--- config.mk ---
export PLATFORM = asap7
export DESIGN_NAME = asm18_uart_loader
export DESIGN_NICKNAME = d
export VERILOG_FILES = /design/src/rtl/asm18_uart_loader_pkg.sv /design/src/rtl/asm18_uart_loader.sv
export SDC_FILE = /design/constraint.sdc
export NUM_CORES = 1
export LEC_CHECK = 0
export BUFFER_PORTS_ARGS = -buffer_cell BUFx2_ASAP7_75t_R
export CAP_MARGIN = 40
export CORE_MARGIN = 0.5
export CORE_UTILIZATION = 35
export CORNER = BC
export DETAILED_ROUTE_END_ITERATION = 10
export PLACE_DENSITY = 0.68
export REMOVE_ABC_BUFFERS = 1
export SYNTH_ARGS = -nofsm -noshare
export SYNTH_HDL_FRONTEND = slang
export SYNTH_SLANG_ARGS = --single-unit
--- constraint.sdc ---
# times in ps, capacitances in fF
create_clock -name i_Clock -period 250 [get_ports i_Clock]
set_input_delay 25 -clock i_Clock [delete_from_list [all_inputs] [get_ports i_Clock]]
set_output_delay 25 -clock i_Clock [all_outputs]
set_load 5 [all_outputs]
--- src/rtl/asm18_uart_loader_pkg.sv ---
// Shared constants and state type for the asm18 UART program loader.
package asm18_loader_pkg;

  localparam int WORD_W = 18;

  localparam logic [7:0] CMD_WRITE = 8'h01;
  localparam logic [7:0] CMD_READ  = 8'h02;
  localparam logic [7:0] CMD_RUN   = 8'h03;
  localparam logic [7:0] CMD_HALT  = 8'h04;

  localparam logic [7:0] RSP_ACK = 8'hA5;
  localparam logic [7:0] RSP_NAK = 8'hEE;

  typedef enum logic [3:0] {
    IDLE,
    GET_ALO,
    GET_AHI,
    GET_CNT,
    WR_B0,
    WR_B1,
    WR_B2,
    WR_STROBE,
    RD_ADDR,
    RD_LATCH,
    TX_BYTE,
    TX_WAIT,
    RESP
  } loader_state_t;

endpackage

--- src/rtl/asm18_uart_loader.sv ---
// Byte-level host command engine: loads/dumps asm18 program memory over
// the UART pair and gates the CPU reset with RUN/HALT.
module asm18_uart_loader
  import asm18_loader_pkg::*;
#(
  parameter int ADDR_W       = 10,
  parameter int TIMEOUT_CLKS = 50000
) (
  input  logic                i_Clock,
  input  logic                i_Reset,
  input  logic                i_Rx_DV,
  input  logic [7:0]          i_Rx_Byte,
  output logic                o_Tx_DV,
  output logic [7:0]          o_Tx_Byte,
  input  logic                i_Tx_Done,
  output logic [ADDR_W-1:0]   o_Mem_Addr,
  output logic [WORD_W-1:0]   o_Mem_Wdata,
  output logic                o_Mem_We,
  input  logic [WORD_W-1:0]   i_Mem_Rdata,
  output logic                o_Cpu_Reset,
  output logic                o_Busy
);

  localparam int TMO_W = $clog2(TIMEOUT_CLKS + 1);
  localparam logic [TMO_W-1:0] TMO_MAX = TMO_W'(TIMEOUT_CLKS);

  loader_state_t       state_q, state_d;
  logic                cmd_rd_q, cmd_rd_d;
  logic [7:0]          alo_q, alo_d;
  logic [ADDR_W-1:0]   addr_q, addr_d;
  logic [8:0]          cnt_q, cnt_d;
  logic [WORD_W-1:0]   wdata_q, wdata_d;
  logic [WORD_W-1:0]   rdata_q, rdata_d;
  logic [1:0]          idx_q, idx_d;
  logic                resp_q, resp_d;
  logic [7:0]          rsp_q, rsp_d;
  logic [7:0]          tx_byte_q, tx_byte_d;
  logic [TMO_W-1:0]    tmo_q, tmo_d;
  logic                cpu_rst_q, cpu_rst_d;
  logic                arg_state;

  // State and datapath registers; everything returns to its idle value on reset.
  always_ff @(posedge i_Clock or posedge i_Reset) begin
    if (i_Reset) begin
      state_q   <= IDLE;
      cmd_rd_q  <= 1'b0;
      alo_q     <= '0;
      addr_q    <= '0;
      cnt_q     <= '0;
      wdata_q   <= '0;
      rdata_q   <= '0;
      idx_q     <= '0;
      resp_q    <= 1'b0;
      rsp_q     <= '0;
      tx_byte_q <= '0;
      tmo_q     <= '0;
      cpu_rst_q <= 1'b1;
    end else begin
      state_q   <= state_d;
      cmd_rd_q  <= cmd_rd_d;
      alo_q     <= alo_d;
      addr_q    <= addr_d;
      cnt_q     <= cnt_d;
      wdata_q   <= wdata_d;
      rdata_q   <= rdata_d;
      idx_q     <= idx_d;
      resp_q    <= resp_d;
      rsp_q     <= rsp_d;
      tx_byte_q <= tx_byte_d;
      tmo_q     <= tmo_d;
      cpu_rst_q <= cpu_rst_d;
    end
  end

  // Next-state logic: protocol parsing, memory sequencing and transmit handshake.
  always_comb begin
    state_d   = state_q;
    cmd_rd_d  = cmd_rd_q;
    alo_d     = alo_q;
    addr_d    = addr_q;
    cnt_d     = cnt_q;
    wdata_d   = wdata_q;
    rdata_d   = rdata_q;
    idx_d     = idx_q;
    resp_d    = resp_q;
    rsp_d     = rsp_q;
    tx_byte_d = tx_byte_q;
    tmo_d     = '0;
    cpu_rst_d = cpu_rst_q;

    arg_state = (state_q == GET_ALO) || (state_q == GET_AHI) || (state_q == GET_CNT) ||
                (state_q == WR_B0)   || (state_q == WR_B1)   || (state_q == WR_B2);

    // Idle gap counting; an arriving byte takes priority and leaves the counter cleared.
    if (arg_state && !i_Rx_DV) begin
      if (tmo_q == TMO_MAX) begin
        rsp_d   = RSP_NAK;
        state_d = RESP;
      end else begin
        tmo_d = tmo_q + TMO_W'(1);
      end
    end

    case (state_q)
      IDLE: begin
        if (i_Rx_DV) begin
          case (i_Rx_Byte)
            CMD_WRITE, CMD_READ: begin
              if (cpu_rst_q) begin
                cmd_rd_d = (i_Rx_Byte == CMD_READ);
                state_d  = GET_ALO;
              end else begin
                rsp_d   = RSP_NAK;
                state_d = RESP;
              end
            end
            CMD_RUN: begin
              cpu_rst_d = 1'b0;
              rsp_d     = RSP_ACK;
              state_d   = RESP;
            end
            CMD_HALT: begin
              cpu_rst_d = 1'b1;
              rsp_d     = RSP_ACK;
              state_d   = RESP;
            end
            default: begin
              rsp_d   = RSP_NAK;
              state_d = RESP;
            end
          endcase
        end
      end
      GET_ALO: if (i_Rx_DV) begin
        alo_d   = i_Rx_Byte;
        state_d = GET_AHI;
      end
      GET_AHI: if (i_Rx_DV) begin
        addr_d  = ADDR_W'({i_Rx_Byte, alo_q});
        state_d = GET_CNT;
      end
      GET_CNT: if (i_Rx_DV) begin
        cnt_d   = (i_Rx_Byte == 8'h00) ? 9'd256 : {1'b0, i_Rx_Byte};
        state_d = cmd_rd_q ? RD_ADDR : WR_B0;
      end
      WR_B0: if (i_Rx_DV) begin
        wdata_d[7:0] = i_Rx_Byte;
        state_d      = WR_B1;
      end
      WR_B1: if (i_Rx_DV) begin
        wdata_d[15:8] = i_Rx_Byte;
        state_d       = WR_B2;
      end
      WR_B2: if (i_Rx_DV) begin
        wdata_d[17:16] = i_Rx_Byte[1:0];
        state_d        = WR_STROBE;
      end
      WR_STROBE: begin
        addr_d = addr_q + ADDR_W'(1);
        cnt_d  = cnt_q - 9'd1;
        if (cnt_q == 9'd1) begin
          rsp_d   = RSP_ACK;
          state_d = RESP;
        end else begin
          state_d = WR_B0;
        end
      end
      RD_ADDR: state_d = RD_LATCH;
      RD_LATCH: begin
        rdata_d   = i_Mem_Rdata;
        tx_byte_d = i_Mem_Rdata[7:0];
        idx_d     = 2'd0;
        resp_d    = 1'b0;
        state_d   = TX_BYTE;
      end
      TX_BYTE: state_d = TX_WAIT;
      // Return point after a byte completes: resp_q marks the final response,
      // otherwise idx_q selects the next read-word byte.
      TX_WAIT: begin
        if (i_Tx_Done) begin
          if (resp_q) begin
            resp_d  = 1'b0;
            state_d = IDLE;
          end else begin
            case (idx_q)
              2'd0: begin
                idx_d     = 2'd1;
                tx_byte_d = rdata_q[15:8];
                state_d   = TX_BYTE;
              end
              2'd1: begin
                idx_d     = 2'd2;
                tx_byte_d = {6'b0, rdata_q[17:16]};
                state_d   = TX_BYTE;
              end
              default: begin
                idx_d  = 2'd0;
                addr_d = addr_q + ADDR_W'(1);
                cnt_d  = cnt_q - 9'd1;
                if (cnt_q == 9'd1) begin
                  rsp_d   = RSP_ACK;
                  state_d = RESP;
                end else begin
                  state_d = RD_ADDR;
                end
              end
            endcase
          end
        end
      end
      RESP: begin
        tx_byte_d = rsp_q;
        resp_d    = 1'b1;
        state_d   = TX_BYTE;
      end
      default: state_d = IDLE;
    endcase
  end

  assign o_Tx_DV     = (state_q == TX_BYTE);
  assign o_Tx_Byte   = tx_byte_q;
  assign o_Mem_Addr  = addr_q;
  assign o_Mem_Wdata = wdata_q;
  assign o_Mem_We    = (state_q == WR_STROBE);
  assign o_Cpu_Reset = cpu_rst_q;
  assign o_Busy      = (state_q != IDLE);

endmodule

==> results.py, run 1 <==
metrics = {
    "cts": {
        "post-cts-setup-buffers": 0,
        "numCtsBuffers": 9,
        "cts-root-buf": "BUFx4",
        "htree_levels": 3,
        "clk_pin_slew_worst_paths_ps": 23,
        "clock_sinks": 96,
        "cts_resized": 0,
        "cts_tree": "built",
        "clk_path_buf_depth": 2,
        "clk-insertion-delay-late_ps": 50,
        "cts_hold_buf": 30,
    },
    "synthesis": {
        "synthArstFlopShare_pct": 100,
        "ys.flop_type": "DFFASRHQNx1",
        "ys.warnings.count": 1,
        "yosysUniqueCellTypes": 40,
        "yosysSeqAreaShare_pct": 45.6,
        "synth_area_um2": 79.8,
        "ys_seq_elements": 96,
        "syn_inst": 573,
        "syn_avg_cell_area_um2": 0.139,
    },
    "status": {
        "status": "finished clean",
    },
    "placed_design": {
        "io_buffers": 69,
        "place_ws_ps": 25.6,
        "hpwl_um": 1170,
        "gp_congestion": 0.571,
        "place_area_um2": 91.4,
    },
    "detailed_routing": {
        "vias": 5933,
        "drtIter0Drc": 132,
        "final_antenna_net_count": 0,
        "drt_wl_total_um": 1570,
        "detail_route.wl_per_cell_um": 1.78,
        "route.detailed.drc": 0,
        "dr.pass1.iters": 4,
        "viasPerCell": 6.73,
    },
    "pwr": {
        "leakagePower_nw": 47.4,
        "sequentialPowerShare_pct": 37.6,
        "power_density_nw_per_um2": 29900,
        "p_sw_share_pct": 42.4,
        "power.total_mw": 2.85,
        "combPwrFrac_pct": 50.9,
        "internal-power_mw": 1.65,
        "p_clk_share_pct": 11.5,
        "power.switching_mw": 1.21,
        "ir_worst_vdd_mv": 7.58,
    },
    "timing": {
        "tightest_slew_ps": 101,
        "relSlewSlack_pct": 68.6,
        "worst_clock_skew_ps": 3.95,
        "fmax_ghz": 4.25,
        "final_hold_viol_count": 0,
        "finalCritPeriodShare_pct": 94.2,
        "report.final.slew_viol_count": 0,
        "period_needed_ps": 236,
        "worst_slack_ps": 14.4,
        "rsz0062_at_grt": "false",
        "hold_ws_ps": 3.90,
        "setup_viol": 0,
    },
    "worst_setup_path": {
        "worstSetupEndpointType": "primary output",
        "slowest_delay_ps": 67,
        "crit_family": "flip-flops",
        "crit_fanout": 12,
        "required_ps": 225,
        "arrival_ps": 211,
        "cp_num_buf_inv": 3,
        "cp_slowest_cell": "DFFASRHQNx1",
        "crit_path_cell_trace": "BUFx3 > AND4x1 > INVx1 > BUFx2",
        "criticalPathCategory": "reg2out",
        "start_kind": "register",
    },
    "layout": {
        "postLayoutCoreUtil_pct": 42.8,
        "area_growth_pct": 19.5,
        "fin_area_um2": 95.4,
        "drive_above_1_share_pct": 30.6,
        "antenna_cells": 0,
        "n_fill_cell": 1149,
        "finalNetCount": 796,
    },
    "global_route": {
        "grt_usage_pct": 7.45,
        "grt_pass1_vias": 5300,
        "grt_first_pass_wirelength_um": 2540,
        "grt_max_degree": 29,
        "grt-ovfl-total": 0,
    },
    "die": {
        "design.die.area_um2": 259,
        "ioPinCount": 70,
        "rows": 55,
        "initial_core_util_pct": 35.8,
        "fp.coreArea_um2": 223,
        "die_height_um": 16.1,
        "die_x_um": 16.1,
    },
    "hold_path": {
        "holdCritPathClass": "in2async",
    },
    "job": {
        "cap_violations": 0,
    },
}
worst paths after layout:
| kind | from | end | slack, ps | cells after the start |
|---|---|---|---|---|
| setup / recovery | state_q[2]$_DFF_PP0_ | o_Busy | 14 | 4 |
| hold / removal | i_Reset | tmo_q[2]$_DFF_PP0_ | 4 | 3 |
| setup reg to reg | state_q[2]$_DFF_PP0_ | rsp_q[4]$_DFF_PP0_ | 22 | 5 |
| hold reg to reg | cnt_q[8]$_DFFE_PP0P_ | cnt_q[8]$_DFFE_PP0P_ | 37 | 1 |
| max in group asynchronous | i_Reset | rdata_q[14]$_DFFE_PP0P_ | 178 | 4 |
| min in group i_Clock | i_Rx_Byte[3] | o_Mem_Wdata[11]$_DFFE_PP0P_ | 5 | 3 |
Yosys cell counts, drive strengths merged (3+ instances only):
library cell	number	area, um^2
AOI21	15	1.75
OR3	42	3.67
AO22	8	1.05
OA21	60	6.12
AND5	3	0.525
OR2	14	1.22
AND3	34	2.97
XNOR2	3	0.496
OA211	4	0.467
INV	72	3.16
AO21	36	3.16
OAI22	4	0.583
AND2	12	1.11
BUF	31	2.71
NOR2	6	0.525
AND4	19	1.94
OR4	16	1.63
NAND2	65	5.74
OR5	4	0.467
OAI21	16	1.87
DFFASRHQN	96	36.4
through the flow:
stage               std cells  setup TNS [ps]
finish                    881               0
global route              881               0
global placement          835               0
CTS                       881               0
floorplan                 637            -254
detailed placement        835               0
flip-flops by register name (all words and copies together) (netlist names):
name	flops
o_Mem_Wdata	18
tmo_q	16
o_Mem_Addr	10
rdata_q	10
cnt_q	9
alo_q	8
o_Tx_Byte	8
rsp_q	8
state_q	4
idx_q	2
cmd_rd_q	1
o_Cpu_Reset	1
resp_q	1
power groups by stage:
stage	combinational (mW)	clock [mW]	sequential (mW)
after floorplan	1.11	0	1.11
after global placement	1.44	0	1.09
after detailed placement	1.45	0	1.09
after CTS	1.46	0.333	1.07
after global routing	1.52	0.349	1.09
final	1.45	0.328	1.07
cell families (layout without fill, tap and decap cells):
kind of cell | count (synthesis) | after routing | share of synthesized area (%)
and+or+nand+nor | 218 | 218 | 25.8
AOI/OAI and AO/OA | 150 | 150 | 20.2
buffers and inverters | 103 | 206 | 7.36
DFF | 96 | 96 | 45.6
xor gates and xnor gates | 5 | 5 | 1.02
other | 1 | 96 | 0.0548
layout make-up:
class | count | area, um^2 | area share [%]
Inverter | 72 | 3.18 | 3.33
Timing Repair Buffer | 118 | 9.11 | 9.56
Tap cell | 110 | 3.21 | 3.36
Tie cell | 96 | 4.20 | 4.40
Multi-Input combinational cell | 373 | 37.5 | 39.3
Sequential cell | 96 | 36.4 | 38.2
Clock buffer | 11 | 1.06 | 1.12
Clock inverter | 5 | 0.700 | 0.734
cells in the final DEF (no fill, tap or decap), types with 3 or more instances in the layout:
cell type / instances
AND2x2: 11
AND3x1: 34
AND4x1: 19
AO21x1: 35
AO22x1: 8
AOI21x1: 15
BUFx2: 101
BUFx3: 15
BUFx4: 9
BUFx6f: 4
DFFASRHQNx1: 96
INVx1: 70
INVx5: 3
NAND2x1: 64
NOR2x1: 6
OA211x2: 4
OA21x2: 60
OAI21x1: 16
OAI22x1: 4
OR2x2: 14
OR3x1: 42
OR4x1: 16
OR5x1: 4
TIEHIx1: 96
metal layers:
metal  global-route usage (%)  wire length, um  vias to the layer above
M3                       14.2              762                      317
M7                          0                0                        -
M6                          0                0                        0
M5                       1.73               33                        0
M4                       1.84              125                       51
M1                          -                -                     2250
M2                       18.9              651                     3315
worst register-to-register path: stages (launching register included):
cell and delay, ps:
DFFASRHQNx1 67, XOR2x2 39, AND2x2 30, OA211x2 45, NOR3x2 17, AND2x4 17
No activity file was read; power rests on OpenSTA's default activity.
==> run 2: changes to the inputs <==
- CORE_UTILIZATION: 35 -> 30
- PLACE_DENSITY: 0.68 -> 0.62
==> run 2 against run 1 <==
Compared with the run above: combinational power is essentially flat; global-route usage shrank 0.84 points; design area grew 0.18%; hold slack gained 1.2 ps; clock power shrank 2%; register-to-register slack lost 13 ps; flip-flop and latch count is the same; sequential power is essentially flat.
==> results.py, run 2 (same netlist as run 1, synthesis figures left out) <==
metrics = {
    "pwr": {
        "p_clk_share_pct": 11.3,
        "sequentialPowerShare_pct": 37.6,
        "ir_worst_vdd_mv": 8.80,
        "leakagePower_nw": 47.4,
        "power_density_nw_per_um2": 29900,
        "combPwrFrac_pct": 51.1,
        "power.switching_mw": 1.20,
        "p_sw_share_pct": 42.1,
        "internal-power_mw": 1.65,
    },
    "hold_path": {
        "holdCritPathClass": "in2reg",
        "hold_start": "i_Rx_Byte[7]",
    },
    "layout": {
        "postLayoutCoreUtil_pct": 36.3,
        "final_cells": 892,
        "drive_above_1_share_pct": 30.7,
        "final_common_cell": "BUFx2",
        "most-common-layout-cells": "BUFx2 (100), DFFASRHQNx1 (96), TIEHIx1 (96), INVx1 (70), NAND2x1 (64)",
        "regArea_um2": 36.4,
        "n_fill_cell": 1331,
        "finalNetCount": 798,
        "antenna_cells": 0,
        "area_growth_pct": 19.7,
        "multiInputGateArea_um2": 37.5,
        "largest_reg_flops": 18,
    },
    "worst_setup_path": {
        "cp_num_buf_inv": 0,
        "crit_family": "flip-flops",
        "start_kind": "register",
        "startpoint": "state_q[2]$_DFF_PP0_",
        "crit_fanout": 18,
        "arrival_ps": 278,
        "cp_slowest_cell": "DFFASRHQNx1",
        "criticalPathCategory": "reg2reg",
        "required_ps": 287,
        "slowest_delay_ps": 70,
        "worstSetupEndpointType": "register",
        "reg2reg_from": "state_q[2]$_DFF_PP0_",
        "crit_path_cell_trace": "XOR2x2 > AND2x2 > OA211x2 > NOR3x2 > AND2x4",
    },
    "timing": {
        "period_needed_ps": 241,
        "report.final.slew_viol_count": 0,
        "relSlewSlack_pct": 58.3,
        "worst_clock_skew_ps": 4.39,
        "worst_slack_ps": 8.95,
        "final_hold_viol_count": 0,
        "finalCritPeriodShare_pct": 96.4,
        "fmax_ghz": 4.15,
        "tightest_slew_ps": 134,
        "setup_viol": 0,
        "rsz0062_at_grt": "false",
    },
    "detailed_routing": {
        "route.detailed.drc": 0,
        "viasPerCell": 6.55,
        "detail_route.wl_per_cell_um": 1.82,
        "dr.pass1.iters": 4,
        "drtIter0Drc": 110,
        "vias": 5844,
        "drt_wl_total_um": 1620,
        "final_antenna_net_count": 0,
    },
    "cts": {
        "clk_pin_slew_worst_paths_ps": 23,
        "cts_tree": "built",
        "cts-root-buf": "BUFx4",
        "htree_levels": 3,
        "clk-insertion-delay-late_ps": 51,
        "clock_sinks": 96,
        "numCtsBuffers": 9,
        "clk_path_buf_depth": 2,
        "post-cts-setup-buffers": 0,
    },
    "die": {
        "die_height_um": 17.3,
        "rows": 60,
        "initial_core_util_pct": 30.3,
        "fp.coreArea_um2": 263,
        "ioPinCount": 70,
        "die_x_um": 17.3,
        "design.die.area_um2": 300,
    },
    "placed_design": {
        "placed_cells": 847,
        "io_buffers": 69,
        "place_ws_ps": 13.6,
        "gp_congestion": 0.533,
        "hpwl_um": 1210,
    },
    "global_route": {
        "grt.busiest_layer": "M2",
        "use_m4_pct": 1.47,
        "grt_usage_pct": 6.61,
        "grt_pass1_vias": 5371,
        "globalRoutem2Util_pct": 16.2,
        "grt_first_pass_wirelength_um": 2580,
        "gr-usage-m3_pct": 13.0,
        "grt_max_degree": 36,
        "grt-ovfl-total": 0,
    },
    "job": {
        "cap_violations": 0,
    },
    "status": {
        "status": "finished clean",
    },
}
-- run 2: changes by cell type in the layout (fill, tap and decap cells not counted), sizes merged --
cell / delta
BUF: +2
CKINVDC: -1
-- run 2: worst paths after layout --
path | to | slack, ps | depth (start not counted)
setup / recovery | rsp_q[4]$_DFF_PP0_ | 9 | 5
hold / removal | o_Mem_Wdata[15]$_DFFE_PP0P_ | 5 | 3
setup reg to reg | rsp_q[4]$_DFF_PP0_ | 9 | 5
hold reg to reg | rsp_q[2]$_DFF_PP0_ | 38 | 1
max in group asynchronous | state_q[0]$_DFF_PP0_ | 166 | 4
min in group asynchronous | o_Mem_Wdata[10]$_DFFE_PP0P_ | 6 | 3
-- run 2: metrics by stage --
step           TNS, ps  power (mW)  hold WS [ps]  area [um^2]
3_5_place_dp         0        2.54          36.9         91.8
2_1_floorplan     -254        2.22          26.0         81.3
4_1_cts              0        2.86          4.78         95.5
6_report             0        2.86          5.09         95.5
3_3_place_gp         0        2.53          37.4         91.8
5_1_grt              0        2.96          3.55         95.5
-- run 2: routing by layer --
| layer | vias to the layer above | routed length (um) |
|---|---|---|
| M4 | 54 | 116 |
| M3 | 276 | 805 |
| M7 | - | 0 |
| M6 | 0 | 0 |
| M2 | 3258 | 659 |
| M1 | 2254 | - |
| M5 | 2 | 39 |
-- run 2: layout make-up --
type                       count  area share [%]
clock buffer                  11            1.22
clock inverter                 4           0.382
inverter                      72            3.33
multi-input combinational    373            39.3
sequential                    96            38.1
tap                          120            3.66
tie                           96            4.39
timing repair buffer         120            9.66
-- run 2: timing repair --
action / CTS / global route
hold buffers: 30 / 0
hold endpoints to repair: 43 / 0
resized for setup: 0 / 0
-- run 2: tightest hold or removal path: stages --
cell and delay, ps:
BUFx2 10, BUFx2 17, OA21x2 18
-- run 2: power by group through the flow --
| stage | Clock, mW | Sequential, mW | Combinational [mW] |
|---|---|---|---|
| 2_1_floorplan | 0 | 1.11 | 1.11 |
| 3_3_place_gp | 0 | 1.09 | 1.44 |
| 3_5_place_dp | 0 | 1.09 | 1.45 |
| 4_1_cts | 0.328 | 1.08 | 1.46 |
| 5_1_grt | 0.346 | 1.09 | 1.52 |
| 6_report | 0.322 | 1.07 | 1.46 |
==> run 3: changes to the inputs <==
- CELL_PAD_IN_SITES_DETAIL_PLACEMENT: unset -> 0
- CELL_PAD_IN_SITES_GLOBAL_PLACEMENT: unset -> 1
- PLACE_DENSITY: 0.62 -> 0.71
==> run 3 against run 2 <==
Compared with the run above: setup slack gained 8.0 ps; design area down 0.17%; largest power group unchanged; flip-flop and latch count unchanged; clock power about the same; die area unchanged.
==> results.py, run 3 (same netlist as run 1, synthesis figures left out) <==
metrics = {
    "timing": {
        "setup_viol": 0,
        "report.final.slew_viol_count": 0,
        "relSlewSlack_pct": 69.3,
        "finalCritPeriodShare_pct": 93.2,
        "tightest_slew_ps": 98.4,
        "worst_clock_skew_ps": 5.12,
        "final_hold_viol_count": 0,
        "period_needed_ps": 233,
        "fmax_ghz": 4.29,
        "rsz0062_at_grt": "false",
    },
    "layout": {
        "finalNetCount": 797,
        "drive_above_1_share_pct": 30.6,
        "regArea_um2": 36.4,
        "largest_reg_flops": 18,
        "multiInputGateArea_um2": 37.5,
        "final_cells": 891,
        "final_common_cell": "BUFx2",
        "antenna_cells": 0,
        "n_fill_cell": 1352,
        "area_growth_pct": 19.5,
        "most-common-layout-cells": "BUFx2 (100), DFFASRHQNx1 (96), TIEHIx1 (96), INVx1 (70), NAND2x1 (64)",
        "postLayoutCoreUtil_pct": 36.2,
    },
    "die": {
        "ioPinCount": 70,
        "die_height_um": 17.3,
        "fp.coreArea_um2": 263,
        "rows": 60,
        "die_x_um": 17.3,
        "initial_core_util_pct": 30.3,
        "design.die.area_um2": 300,
    },
    "placed_design": {
        "io_buffers": 69,
        "hpwl_um": 1210,
        "gp_congestion": 0.532,
        "placed_cells": 846,
    },
    "detailed_routing": {
        "dr.pass1.iters": 4,
        "viasPerCell": 6.62,
        "detail_route.wl_per_cell_um": 1.82,
        "vias": 5894,
        "route.detailed.drc": 0,
        "drtIter0Drc": 107,
        "drt_wl_total_um": 1620,
        "final_antenna_net_count": 0,
    },
    "cts": {
        "clk_pin_slew_worst_paths_ps": 20,
        "numCtsBuffers": 9,
        "clk_path_buf_depth": 2,
        "post-cts-setup-buffers": 0,
        "clk-insertion-delay-late_ps": 52,
        "cts_hold_buf": 30,
        "cts_tree": "built",
        "clock_sinks": 96,
        "cts-root-buf": "BUFx4",
        "cts_resized": 0,
        "htree_levels": 3,
    },
    "worst_setup_path": {
        "crit_path_cell_trace": "XOR2x2 > AND2x2 > OA211x2 > NOR3x2 > AND2x4",
        "crit_fanout": 15,
        "start_kind": "register",
        "cp_slowest_cell": "DFFASRHQNx1",
        "required_ps": 286,
        "reg2reg_slack_ps": 17,
        "arrival_ps": 269,
        "worstSetupEndpointType": "register",
        "criticalPathCategory": "reg2reg",
        "slowest_delay_ps": 67,
    },
    "pwr": {
        "ir_worst_vdd_mv": 10.0,
        "leakagePower_nw": 47.2,
        "power_density_nw_per_um2": 29900,
    },
    "global_route": {
        "grt-ovfl-total": 0,
        "grt_usage_pct": 6.67,
        "grt_max_degree": 38,
        "grt_first_pass_wirelength_um": 2610,
        "grt_pass1_vias": 5208,
    },
    "job": {
        "cap_violations": 0,
    },
    "hold_path": {
        "holdCritPathClass": "in2async",
    },
    "status": {
        "status": "finished clean",
    },
}
## run 3: cell count changes in the layout (fill, tap and decap cells not counted), sizes merged
cell  change
BUF       -1
## run 3: worst max-delay path, delay by kind of cell, from the launching register on
family	cells	cell delay, ps
AND/OR/NAND/NOR	3	67
flip-flops	1	67
AO/OA/AOI/OAI	1	45
XOR/XNOR	1	39
## run 3: final timing paths
kind	cells after the start	start	end
hold reg to reg	1	rsp_q[7]$_DFF_PP0_	rsp_q[7]$_DFF_PP0_
setup reg to reg	5	state_q[2]$_DFF_PP0_	rsp_q[4]$_DFF_PP0_
max in group asynchronous	4	i_Reset	o_Mem_Wdata[5]$_DFFE_PP0P_
setup / recovery	5	state_q[2]$_DFF_PP0_	rsp_q[4]$_DFF_PP0_
min in group i_Clock	3	i_Rx_Byte[7]	o_Mem_Wdata[7]$_DFFE_PP0P_
hold / removal	3	i_Reset	rsp_q[0]$_DFF_PP0_
## run 3: layer usage
layer | track usage, % | vias up | wire (um)
M7 | 0 | - | 0
M6 | 0 | 0 | 0
M5 | 1.49 | 0 | 36
M4 | 1.71 | 52 | 106
M3 | 12.7 | 252 | 784
M2 | 16.9 | 3339 | 697
M1 | - | 2251 | -
## run 3: final cells by class
class / count / share of cell area [%]
Multi-Input combinational cell: 373 / 39.3
Clock inverter: 4 / 0.367
Tap cell: 120 / 3.67
Tie cell: 96 / 4.40
Timing Repair Buffer: 119 / 9.52
Inverter: 72 / 3.33
Clock buffer: 11 / 1.22
Sequential cell: 96 / 38.2
## run 3: stage by stage
stage / total power, mW / worst slack (ps) / hold WS, ps / instance area, um^2 / TNS [ps]
3_5_place_dp: 2.54 / 19.6 / 37.9 / 91.7 / 0
4_1_cts: 2.86 / 17.1 / 2.74 / 95.4 / 0
6_report: 2.85 / 17.0 / 1.64 / 95.4 / 0
3_3_place_gp: 2.53 / 24.8 / 37.8 / 91.7 / 0
5_1_grt: 2.95 / 11.8 / 1.90 / 95.4 / 0
2_1_floorplan: 2.22 / -32.7 / 26.0 / 81.3 / -254
## run 3: report_power, final
| group | internal, mW | total (mW) | switching (mW) |
|---|---|---|---|
| Sequential | 0.862 | 1.06 | 0.197 |
| Clock | 0.120 | 0.324 | 0.204 |
| Combinational | 0.669 | 1.47 | 0.799 |
| Total | 1.65 | 2.85 | 1.20 |
